File: src/rtl/axi4lite_wr_arb_pkg.sv
// rtl/axi4lite_wr_arb_pkg.sv - shared types, response codes and round-robin pick for the write arbiter
//
// Purpose: common definitions imported by rr_arbiter_n and axi4lite_wr_arbiter.
//   state_e     : arbiter FSM states
//   RESP_*      : AXI BRESP encodings
//   rr_pick()   : first asserted request at or above a pointer, wrapping modulo n
package axi4lite_wr_arb_pkg;

  typedef enum logic [2:0] {
    IDLE  = 3'd0,
    START = 3'd1,
    WAIT  = 3'd2,
    ACK   = 3'd3,
    DRAIN = 3'd4
  } state_e;

  localparam logic [1:0] RESP_OKAY   = 2'b00;
  localparam logic [1:0] RESP_SLVERR = 2'b10;

  // Largest supported requester count; callers zero-pad req to this width.
  localparam int MAX_REQ = 8;

  // Scan n requesters starting at ptr and wrapping; returns 0 when none asserted.
  function automatic logic [2:0] rr_pick(input logic [MAX_REQ-1:0] req,
                                         input logic [2:0]         ptr,
                                         input int                 n);
    logic [2:0] idx;
    logic       found;
    rr_pick = 3'd0;
    found   = 1'b0;
    for (int k = 0; k < MAX_REQ; k++) begin
      idx = 3'((int'(ptr) + k) % n);
      if (k < n && !found && req[idx]) begin
        rr_pick = idx;
        found   = 1'b1;
      end
    end
  endfunction

endpackage

File: src/rtl/axi4lite_wr_arbiter_rr.sv
// rtl/axi4lite_wr_arbiter_rr.sv - round-robin pick with registered priority pointer
//
// Purpose: combinational grant among NUM_REQ requesters, priority starting at ptr_q.
// Ports:
//   clk, rst  : clock, synchronous active-high reset (ptr_q -> 0)
//   req       : request vector to arbitrate
//   advance   : move ptr_q to one past the current gnt_idx (mod NUM_REQ)
//   gnt_idx   : index of the winning requester
//   gnt_vld   : at least one request asserted
module rr_arbiter_n
  import axi4lite_wr_arb_pkg::*;
#(
  parameter  int NUM_REQ = 4,
  localparam int IW      = $clog2(NUM_REQ)
) (
  input  logic               clk,
  input  logic               rst,
  input  logic [NUM_REQ-1:0] req,
  input  logic               advance,
  output logic [IW-1:0]      gnt_idx,
  output logic               gnt_vld
);

  logic [IW-1:0]      ptr_q, ptr_d;
  logic [MAX_REQ-1:0] req_pad;
  logic [2:0]         pick;

  always_comb begin
    req_pad              = '0;
    req_pad[NUM_REQ-1:0] = req;
    pick                 = rr_pick(req_pad, 3'(ptr_q), NUM_REQ);
    gnt_idx              = IW'(pick);
    gnt_vld              = |req;
  end

  always_comb begin
    ptr_d = ptr_q;
    if (advance) begin
      ptr_d = (gnt_idx == IW'(NUM_REQ - 1)) ? '0 : gnt_idx + IW'(1);
    end
  end

  always_ff @(posedge clk) begin
    if (rst) begin
      ptr_q <= '0;
    end else begin
      ptr_q <= ptr_d;
    end
  end

endmodule

File: src/rtl/axi4lite_wr_arbiter.sv
// rtl/axi4lite_wr_arbiter.sv - round-robin sharing of one AXI4-Lite write driver among NUM_REQ requesters
//
// Purpose: grant a requester, register its payload, pulse drv_start, wait for
// drv_done and return a one-cycle one-hot ack with the captured BRESP.
// Optional watchdog: define AXI4LITE_WR_ARB_TIMEOUT_EN to add TIMEOUT_CYC,
// the sticky timeout_err output and the DRAIN state.
// Ports:
//   clk, rst                     : clock, synchronous active-high reset
//   req / req_addr/data/strb     : per-requester request and packed payload slices
//   ack, ack_resp                : one-cycle completion pulse and its BRESP
//   drv_start, drv_done, drv_bresp : handshake with the write driver
//   m_awaddr, m_wdata, m_wstrb   : registered payload of the current winner
//   busy                         : FSM not in IDLE
//   timeout_err                  : (macro only) sticky watchdog flag
module axi4lite_wr_arbiter
  import axi4lite_wr_arb_pkg::*;
#(
  parameter int NUM_REQ     = 4,
  parameter int AW          = 32,
  parameter int DW          = 32
`ifdef AXI4LITE_WR_ARB_TIMEOUT_EN
  , parameter int TIMEOUT_CYC = 1024
`endif
) (
  input  logic                    clk,
  input  logic                    rst,
  input  logic [NUM_REQ-1:0]      req,
  input  logic [NUM_REQ*AW-1:0]   req_addr,
  input  logic [NUM_REQ*DW-1:0]   req_data,
  input  logic [NUM_REQ*DW/8-1:0] req_strb,
  output logic [NUM_REQ-1:0]      ack,
  output logic [1:0]              ack_resp,
  output logic                    drv_start,
  input  logic                    drv_done,
  input  logic [1:0]              drv_bresp,
  output logic [AW-1:0]           m_awaddr,
  output logic [DW-1:0]           m_wdata,
  output logic [DW/8-1:0]         m_wstrb,
  output logic                    busy
`ifdef AXI4LITE_WR_ARB_TIMEOUT_EN
  , output logic                  timeout_err
`endif
);

  localparam int IW = $clog2(NUM_REQ);
  localparam int SW = DW / 8;

  state_e               state_q, state_d;
  logic [IW-1:0]        gnt_q, gnt_d;
  logic [AW-1:0]        awaddr_q, awaddr_d;
  logic [DW-1:0]        wdata_q, wdata_d;
  logic [SW-1:0]        wstrb_q, wstrb_d;
  logic                 drv_start_q, drv_start_d;
  logic [NUM_REQ-1:0]   ack_q, ack_d;
  logic [1:0]           ack_resp_q, ack_resp_d;
`ifdef AXI4LITE_WR_ARB_TIMEOUT_EN
  logic [15:0]          cnt_q, cnt_d;
  logic                 to_err_q, to_err_d;
`endif

  logic [NUM_REQ-1:0]   gnt_oh;
  logic [NUM_REQ-1:0]   arb_req;
  logic                 arb_adv;
  logic [IW-1:0]        arb_idx;
  logic                 arb_vld;

  assign gnt_oh = NUM_REQ'(1) << gnt_q;

  // Outside IDLE the arbiter only sees the latched winner, so when the pointer
  // advances it lands one past the winner, not past whoever is requesting now.
  assign arb_req = (state_q == IDLE) ? req : gnt_oh;

  rr_arbiter_n #(
    .NUM_REQ (NUM_REQ)
  ) u_arb (
    .clk     (clk),
    .rst     (rst),
    .req     (arb_req),
    .advance (arb_adv),
    .gnt_idx (arb_idx),
    .gnt_vld (arb_vld)
  );

  always_comb begin
    state_d     = state_q;
    gnt_d       = gnt_q;
    awaddr_d    = awaddr_q;
    wdata_d     = wdata_q;
    wstrb_d     = wstrb_q;
    drv_start_d = 1'b0;
    ack_d       = '0;
    ack_resp_d  = RESP_OKAY;
    arb_adv     = 1'b0;
`ifdef AXI4LITE_WR_ARB_TIMEOUT_EN
    cnt_d       = cnt_q;
    to_err_d    = to_err_q;
`endif
    case (state_q)
      IDLE: begin
        if (arb_vld) begin
          gnt_d    = arb_idx;
          awaddr_d = req_addr[int'(arb_idx)*AW +: AW];
          wdata_d  = req_data[int'(arb_idx)*DW +: DW];
          wstrb_d  = req_strb[int'(arb_idx)*SW +: SW];
          state_d  = START;
        end
      end
      START: begin
        // drv_start is registered, so the pulse lands in the first WAIT cycle.
        drv_start_d = 1'b1;
        state_d     = WAIT;
`ifdef AXI4LITE_WR_ARB_TIMEOUT_EN
        cnt_d       = '0;
`endif
      end
      WAIT: begin
`ifdef AXI4LITE_WR_ARB_TIMEOUT_EN
        cnt_d = cnt_q + 16'd1;
`endif
        if (drv_done) begin
          ack_d      = gnt_oh;
          ack_resp_d = drv_bresp;
          state_d    = ACK;
        end
`ifdef AXI4LITE_WR_ARB_TIMEOUT_EN
        else if (cnt_q == 16'(TIMEOUT_CYC - 1)) begin
          // Answer the requester now; the driver is still owed its drv_done.
          ack_d      = gnt_oh;
          ack_resp_d = RESP_SLVERR;
          to_err_d   = 1'b1;
          arb_adv    = 1'b1;
          state_d    = DRAIN;
        end
`endif
      end
      ACK: begin
        arb_adv = 1'b1;
        state_d = IDLE;
      end
`ifdef AXI4LITE_WR_ARB_TIMEOUT_EN
      DRAIN: begin
        if (drv_done) begin
          state_d = IDLE;
        end
      end
`endif
      default: begin
        state_d = IDLE;
      end
    endcase
  end

  always_ff @(posedge clk) begin
    if (rst) begin
      state_q     <= IDLE;
      gnt_q       <= '0;
      awaddr_q    <= '0;
      wdata_q     <= '0;
      wstrb_q     <= '0;
      drv_start_q <= 1'b0;
      ack_q       <= '0;
      ack_resp_q  <= RESP_OKAY;
`ifdef AXI4LITE_WR_ARB_TIMEOUT_EN
      cnt_q       <= '0;
      to_err_q    <= 1'b0;
`endif
    end else begin
      state_q     <= state_d;
      gnt_q       <= gnt_d;
      awaddr_q    <= awaddr_d;
      wdata_q     <= wdata_d;
      wstrb_q     <= wstrb_d;
      drv_start_q <= drv_start_d;
      ack_q       <= ack_d;
      ack_resp_q  <= ack_resp_d;
`ifdef AXI4LITE_WR_ARB_TIMEOUT_EN
      cnt_q       <= cnt_d;
      to_err_q    <= to_err_d;
`endif
    end
  end

  assign ack       = ack_q;
  assign ack_resp  = ack_resp_q;
  assign drv_start = drv_start_q;
  assign m_awaddr  = awaddr_q;
  assign m_wdata   = wdata_q;
  assign m_wstrb   = wstrb_q;
  assign busy      = (state_q != IDLE);
`ifdef AXI4LITE_WR_ARB_TIMEOUT_EN
  assign timeout_err = to_err_q;
`endif

endmodule

File: config.mk
export PLATFORM = ihp-sg13g2
export DESIGN_NAME = axi4lite_wr_arbiter
export DESIGN_NICKNAME = d
export VERILOG_FILES = /design/src/rtl/axi4lite_wr_arb_pkg.sv /design/src/rtl/axi4lite_wr_arbiter_rr.sv /design/src/rtl/axi4lite_wr_arbiter.sv
export SDC_FILE = /design/constraint.sdc
export NUM_CORES = 1
export LEC_CHECK = 0
export ABC_AREA = 1
export BUFFER_PORTS_ARGS = -buffer_cell sg13g2_buf_2
export CORE_UTILIZATION = 49
export CTS_CLUSTER_SIZE = 6
export DETAILED_ROUTE_END_ITERATION = 8
export GPL_TIMING_DRIVEN = 0
export PLACE_DENSITY = 0.83
export SLEW_MARGIN = 15
export SYNTH_ARGS = -nofsm -noshare
export SYNTH_HDL_FRONTEND = slang
export SYNTH_SLANG_ARGS = --single-unit
File: constraint.sdc
create_clock -name clk -period 2.2 [get_ports clk]
set_input_delay 0.22 -clock clk [delete_from_list [all_inputs] [get_ports clk]]
set_output_delay 0.22 -clock clk [all_outputs]
set_load 0.005 [all_outputs]
==> results.md, run 1 <==
* Root Driver: buf_8
* CP Max Fanout at 8
* P_leak at 484 nW
* Fillers at 1219
* Clk sinks at approximately 80
* Metal2 GRT Util at 35.7%
* Final setup fails at 0
* Final nets at about 1800
* Critical path depth at 26
* Share of cells above drive strength 1 at around 33%
* Buffers on Ports at approximately 360
* CP startpoint kind: flip-flop
* Die area at ~36000 sq um
* Boundary Pins at between 300 and 400
* Final instance area at 17200 sq um
* Routed vias at between 8000 and 9000
* First-pass GRT wire length at 57600 um
* R2R cell count at 26
* Metal4 Use GR at less than 1%
* WL/cell at approximately 26 um
* Cell with the largest stage delay on the worst path: dfrbpq_2
* CP most frequent cell: nand2_2
* Metal3 Use GR at roughly 22%
* Kind of critical path: flip-flop to flip-flop
* GR Overflow Total at 0
* Hold Crit Class: primary input to flip-flop
* Buffers & Inverters on Critical Path at 13
* Slew headroom at about nine tenths
* Post-synthesis cell area at about 12000 sq um
* Clk Latency, worst-skew pair at ~300 ps
* # DRC at 0
* Worst Path Required at about 2400 ps
* Worst-Margin Slew at between 200 and 250 ps
* N_taps at 0
* Min Clock Period, post-route at 2110 ps
* F_max at between 400 and 500 MHz
* Die height at approximately 190 um
* Clock skew at around 9.0 ps
* Sequential area share after synthesis at between 30% and 40%
* Detailed Route Iter0 Violations at between 400 and 500
* Slowest stage delay, CP at around 200 ps
* Placed cell area at approximately 16000 sq um
* Syn_area_per_cell at 11.9 sq um
* Largest net degree at the start of global routing at 17
* GP Congestion at between 0.6 and 0.7
* DRT Pass-1 Iters at 4
* CTS clk-pin slew, worst paths at about 30 ps
* Yosys warns at 1
* Failing checks: fanout limit
* Cells after Synth at just under 1000
* Via/cell ratio at roughly 5.4
* Seq cells post-synth at between 80 and 90
* Vias in the first global route at 8040
* Number of H-tree levels at 4
* Final count of hold timing violations at 0
* Most common cell after layout, fill and taps aside: nand2_1
* Initial Utilization at between 50% and 60%
* Max-slew violations at 0
* Hold depth at 2
* Status: finished with violations
* Max IR drop VDD at between 0.008 and 0.009 V
* Critical Path End Type: flip-flop
* CTS tree: built
* Most frequent cells in the layout: nand2_1, buf_2, nand3_1, buf_1, tiehi
* Initial antenna violation count at 0
* Fin Setup TNS at 0 ps
* Worst Path Arrival at around 2300 ps
* Cts hold-fix bufs at 0
* Maxcap violations at 0
* Antenna fix cells at 0
* Layout overhead on the synthesized area at 47.7%
* Pwr per Cell Area at a little over 600 nW/um^2
* Total Wirelength at just under 40000 um
* Tot GR Track Use at between 10% and 20%
* Die width at 189 um
* Longest Clk Path Bufs at 2
* Row cnt at 40
* Number of library cell types mapped by synthesis at 26
* Core area at roughly 23000 sq um
* Post-route ant nets at 0
* Num CTS Buffers at 17
* Final Util at 74.2%
* Max-fanout violation count at 1
* Worst path top cell family by delay: buffers and inverters
* Post-DP HPWL at between 30000 and 40000 um
* Fin crit share at a little over nine tenths
* Busiest grt layer: Metal2
-- registers in the layout, indices dropped and copies added (netlist names) --
signal       flops
gnt_q            2
u_arb.ptr_q      2
ack              4
m_awaddr        32
m_wstrb          4
state_q          2
drv_start        1
ack_resp         2
m_wdata         32
-- where the power goes --
group	switching (mW)	total (mW)	internal, mW
clock	0.532	1.64	1.11
sequential	0.136	2.76	2.62
combinational	3.41	6.11	2.70
-- cell families (layout without fill, tap and decap cells) --
kind of cell | count (synthesis) | in the layout | synth area share (%)
other | 1 | 81 | 0.0622
and+or+nand+nor | 743 | 743 | 51.9
DFF | 81 | 81 | 34.0
xor gates and xnor gates | 1 | 1 | 0.124
AOI/OAI and AO/OA | 61 | 61 | 4.84
buffers and inverters | 93 | 566 | 9.03
-- worst paths after layout --
kind	start	to	slack, ps
setup reg to reg	state_q[0]	m_wstrb[2]	90
hold / removal	drv_bresp[0]	ack_resp[0]	70
setup / recovery	state_q[0]	m_wstrb[2]	90
hold reg to reg	state_q[0]	state_q[0]	290
-- cells in the mapped netlist, drive strengths merged --
master  instances  area (sq um)
a21oi          21           191
tiehi           1          7.26
nor4            1          10.9
a221oi          2          29.0
o21ai          38           345
nor3            2          18.1
nand2b         18           174
buf            78           956
inv            15          98.0
xnor2           1          14.5
dfrbpq         81          3970
nand4           1          10.9
nor2           20           167
nand3         190          1720
nor2b          85           793
nand2         426          3160
-- routing by layer --
metal   routed length (um)  share of wire (%)
Metal5                  26              0.066
Metal4                2120                5.3
Metal3               17400                 44
Metal2               20100                 51
-- what timing repair did --
action | in CTS | in global routing
pin swaps | 4 | 9
endpoints found under the setup margin | 71 | 48
gates resized for setup | 31 | 35
setup buffers | 2 | 8
-- layout make-up --
type | count | area [sq um] | share of cell area (%)
Sequential cell | 81 | 3970 | 23.0
Tie cell | 81 | 588 | 3.41
Multi-Input combinational cell | 805 | 6680 | 38.8
Buffer | 78 | 971 | 5.63
Clock inverter | 15 | 81.6 | 0.474
Clock buffer | 17 | 749 | 4.35
Timing Repair Buffer | 441 | 4090 | 23.7
Inverter | 15 | 102 | 0.590
-- through the flow --
step | std cells | total power [mW] | worst slack (ps) | hold slack (ps)
3_3_place_gp | 1416 | 7.90 | 384 | 316
2_1_floorplan | 1060 | 6.41 | 604 | 278
6_report | 1533 | 10.5 | 94.4 | 69.7
5_1_grt | 1533 | 11.2 | -9.79 | 62.5
4_1_cts | 1525 | 10.2 | 8.99 | 54.9
3_5_place_dp | 1491 | 8.39 | -856 | 313
No activity file was read; power rests on OpenSTA's default activity.
==> inputs of run 2 (changes only) <==
--- a/config.mk
+++ b/config.mk
@@ -12,6 +12,7 @@
 export DETAILED_ROUTE_END_ITERATION = 8
 export GPL_TIMING_DRIVEN = 0
 export PLACE_DENSITY = 0.83
+export RECOVER_POWER = 25
 export SLEW_MARGIN = 15
 export SYNTH_ARGS = -nofsm -noshare
 export SYNTH_HDL_FRONTEND = slang
==> run 2 against run 1 <==
Compared with the run above: the run still ends with fanout limit unresolved; wire length is 0.33% lower; non-clock buffer count stayed put; final cell count stayed put; clock power hardly changed; critical endpoint unchanged; first-iteration DRC count is 1.3% lower; fmax is 0.31% higher; critical path depth stayed put.
==> results.md, run 2 (synthesis gave the netlist of run 1 again) <==
* Boundary Pins at 357
* R2R cell count at 26
* Critical path depth at 26
* Slowest stage delay, CP at 200 ps
* Pwr per Cell Area at 609 nW/um^2
* GR Overflow Total at 0
* Min Clock Period, post-route at 2100 ps
* Clk Latency, worst-skew pair at ~290 ps
* Status: finished with violations
* Total Wirelength at 39600 um
* P_leak at ~480 nW
* Die area at 35800 sq um
* Root Driver: buf_8
* Layout overhead on the synthesized area at 47.1%
* Worst path top cell family by delay: buffers and inverters
* Post-Layout Cell Count at ~1500
* Crit path from: state_q[0]
* CTS tree: built
* Fillers at about 1200
* Post-route ant nets at 0
* Buffers on Ports at around 360
* Largest net degree at the start of global routing at 17
* Max-fanout violation count at 1
* Max IR drop VDD at approximately 0.008 V
* Setup ws final at between 100 and 150 ps
* Cts hold-fix bufs at 0
* Initial antenna violation count at 0
* First-pass GRT wire length at roughly 58000 um
* CP most frequent cell: nand2_2
* Kind of critical path: flip-flop to flip-flop
* RR Startpoint: state_q[0]
* Most frequent cells in the layout: nand2_1, buf_2, nand3_1, buf_1, tiehi
* Critical Path End Type: flip-flop
* DRT Pass-1 Iters at 5
* Worst setup endpoint: m_wstrb[2]
* Max-slew violations at 0
* Longest Clk Path Bufs at 2
* CTS clk-pin slew, worst paths at around 30 ps
* Die height at roughly 190 um
* F_max at between 400 and 500 MHz
* Clock skew at between 2 and 3 ps
* Cell with the largest stage delay on the worst path: dfrbpq_2
* WL/cell at 25.8 um
* Hold Crit Class: primary input to flip-flop
* Fin crit share at 95.4%
* R2R Path End: m_wstrb[2]
* Tot GR Track Use at 14.3%
* Buffers & Inverters on Critical Path at 13
* Number of H-tree levels at 4
* GP Congestion at roughly 0.64
* Die width at between 150 and 200 um
* Detailed Route Iter0 Violations at approximately 440
* Final setup fails at 0
* Core area at roughly 23000 sq um
* Initial Utilization at 50.3%
* Row cnt at 40
* Slew headroom at 91.2%
* Final nets at approximately 1800
* Maxcap violations at 0
* Num CTS Buffers at 17
* Worst-Margin Slew at between 200 and 250 ps
* Clk sinks at 81
* Vias in the first global route at between 8000 and 9000
* Most common cell after layout, fill and taps aside: nand2_1
* Pre-CTS setup slack at -856 ps
* Placed insts at ~1500
* Routed vias at around 8000
* CP startpoint kind: flip-flop
* Failing checks: fanout limit
* Worst Hold Launch: rst
* Final count of hold timing violations at 0
* N_taps at 0
* Share of cells above drive strength 1 at a little under a third
* Setup slack, reg-to-reg at around 100 ps
* Worst Path Arrival at around 2300 ps
* CP Max Fanout at 8
* Worst Path Required at about 2400 ps
* Post-DP HPWL at between 30000 and 40000 um
* Via/cell ratio at about 5.4
* Antenna fix cells at 0
* # DRC at 0
## run 2: cell count changes in the layout (fill, tap and decap cells not counted)
| cell | before | now |
|---|---|---|
| buf_2 | 392 | 355 |
| buf_1 | 83 | 120 |
## run 2: worst min-delay path by stage
stage                        to  cells past startpoint  slack, ps
floorplan             drv_start                      1        280
global placement      drv_start                      1        320
detailed placement   state_q[0]                      1        310
CTS                 ack_resp[0]                      2         50
global route        ack_resp[0]                      2         60
finish               state_q[1]                      2         80
## run 2: per-stage QoR
step / total power, mW / utilization [%] / setup TNS [ps] / hold slack (ps) / area, sq um
floorplan: 6.41 / - / 0 / 278 / 12300
global placement: 7.90 / 66.7 / 0 / 316 / 15500
detailed placement: 8.39 / 69.0 / -26690 / 313 / 16000
CTS: 10.2 / 73.2 / 0 / 54.9 / 17000
global route: 11.2 / 73.9 / -27.7 / 62.5 / 17200
finish: 10.5 / 73.9 / 0 / 75.1 / 17200
## run 2: final cells by class
cell class	instances	area, sq um	area share [%]
buffer	78	971	5.65
clock buffer	17	749	4.36
clock inverter	15	81.6	0.476
inverter	15	102	0.592
multi-input combinational	805	6680	38.9
sequential	81	3970	23.1
tie	81	588	3.42
timing repair buffer	441	4020	23.4
## run 2: worst register-to-register path: cells and delay by family (launching register included)
family                 cells  stage delay (ps)
DFF                        1              200
and+or+nand+nor           13              800
buffers and inverters     13             1000
## run 2: repair_timing
action / CTS / global route
setup buffers: 2 / 8
pin swaps: 4 / 9
endpoints found under the setup margin: 71 / 48
resized for setup: 31 / 35
## run 2: where the power goes
part	switching [mW]	total [mW]	internal [mW]
registers	0.134	2.76	2.62
clock network	0.529	1.64	1.11
logic	3.41	6.07	2.66
## run 2: layer usage
| layer | part of all wire, % | routed length [um] | GRT usage [%] | up-vias |
|---|---|---|---|---|
| Metal5 | 0.040 | 16 | 0 | - |
| Metal4 | 5.7 | 2260 | 0.448 | 2 |
| Metal1 | - | - | - | 4223 |
| Metal3 | 44 | 17400 | 22.5 | 324 |
| Metal2 | 50 | 19900 | 35.7 | 3683 |
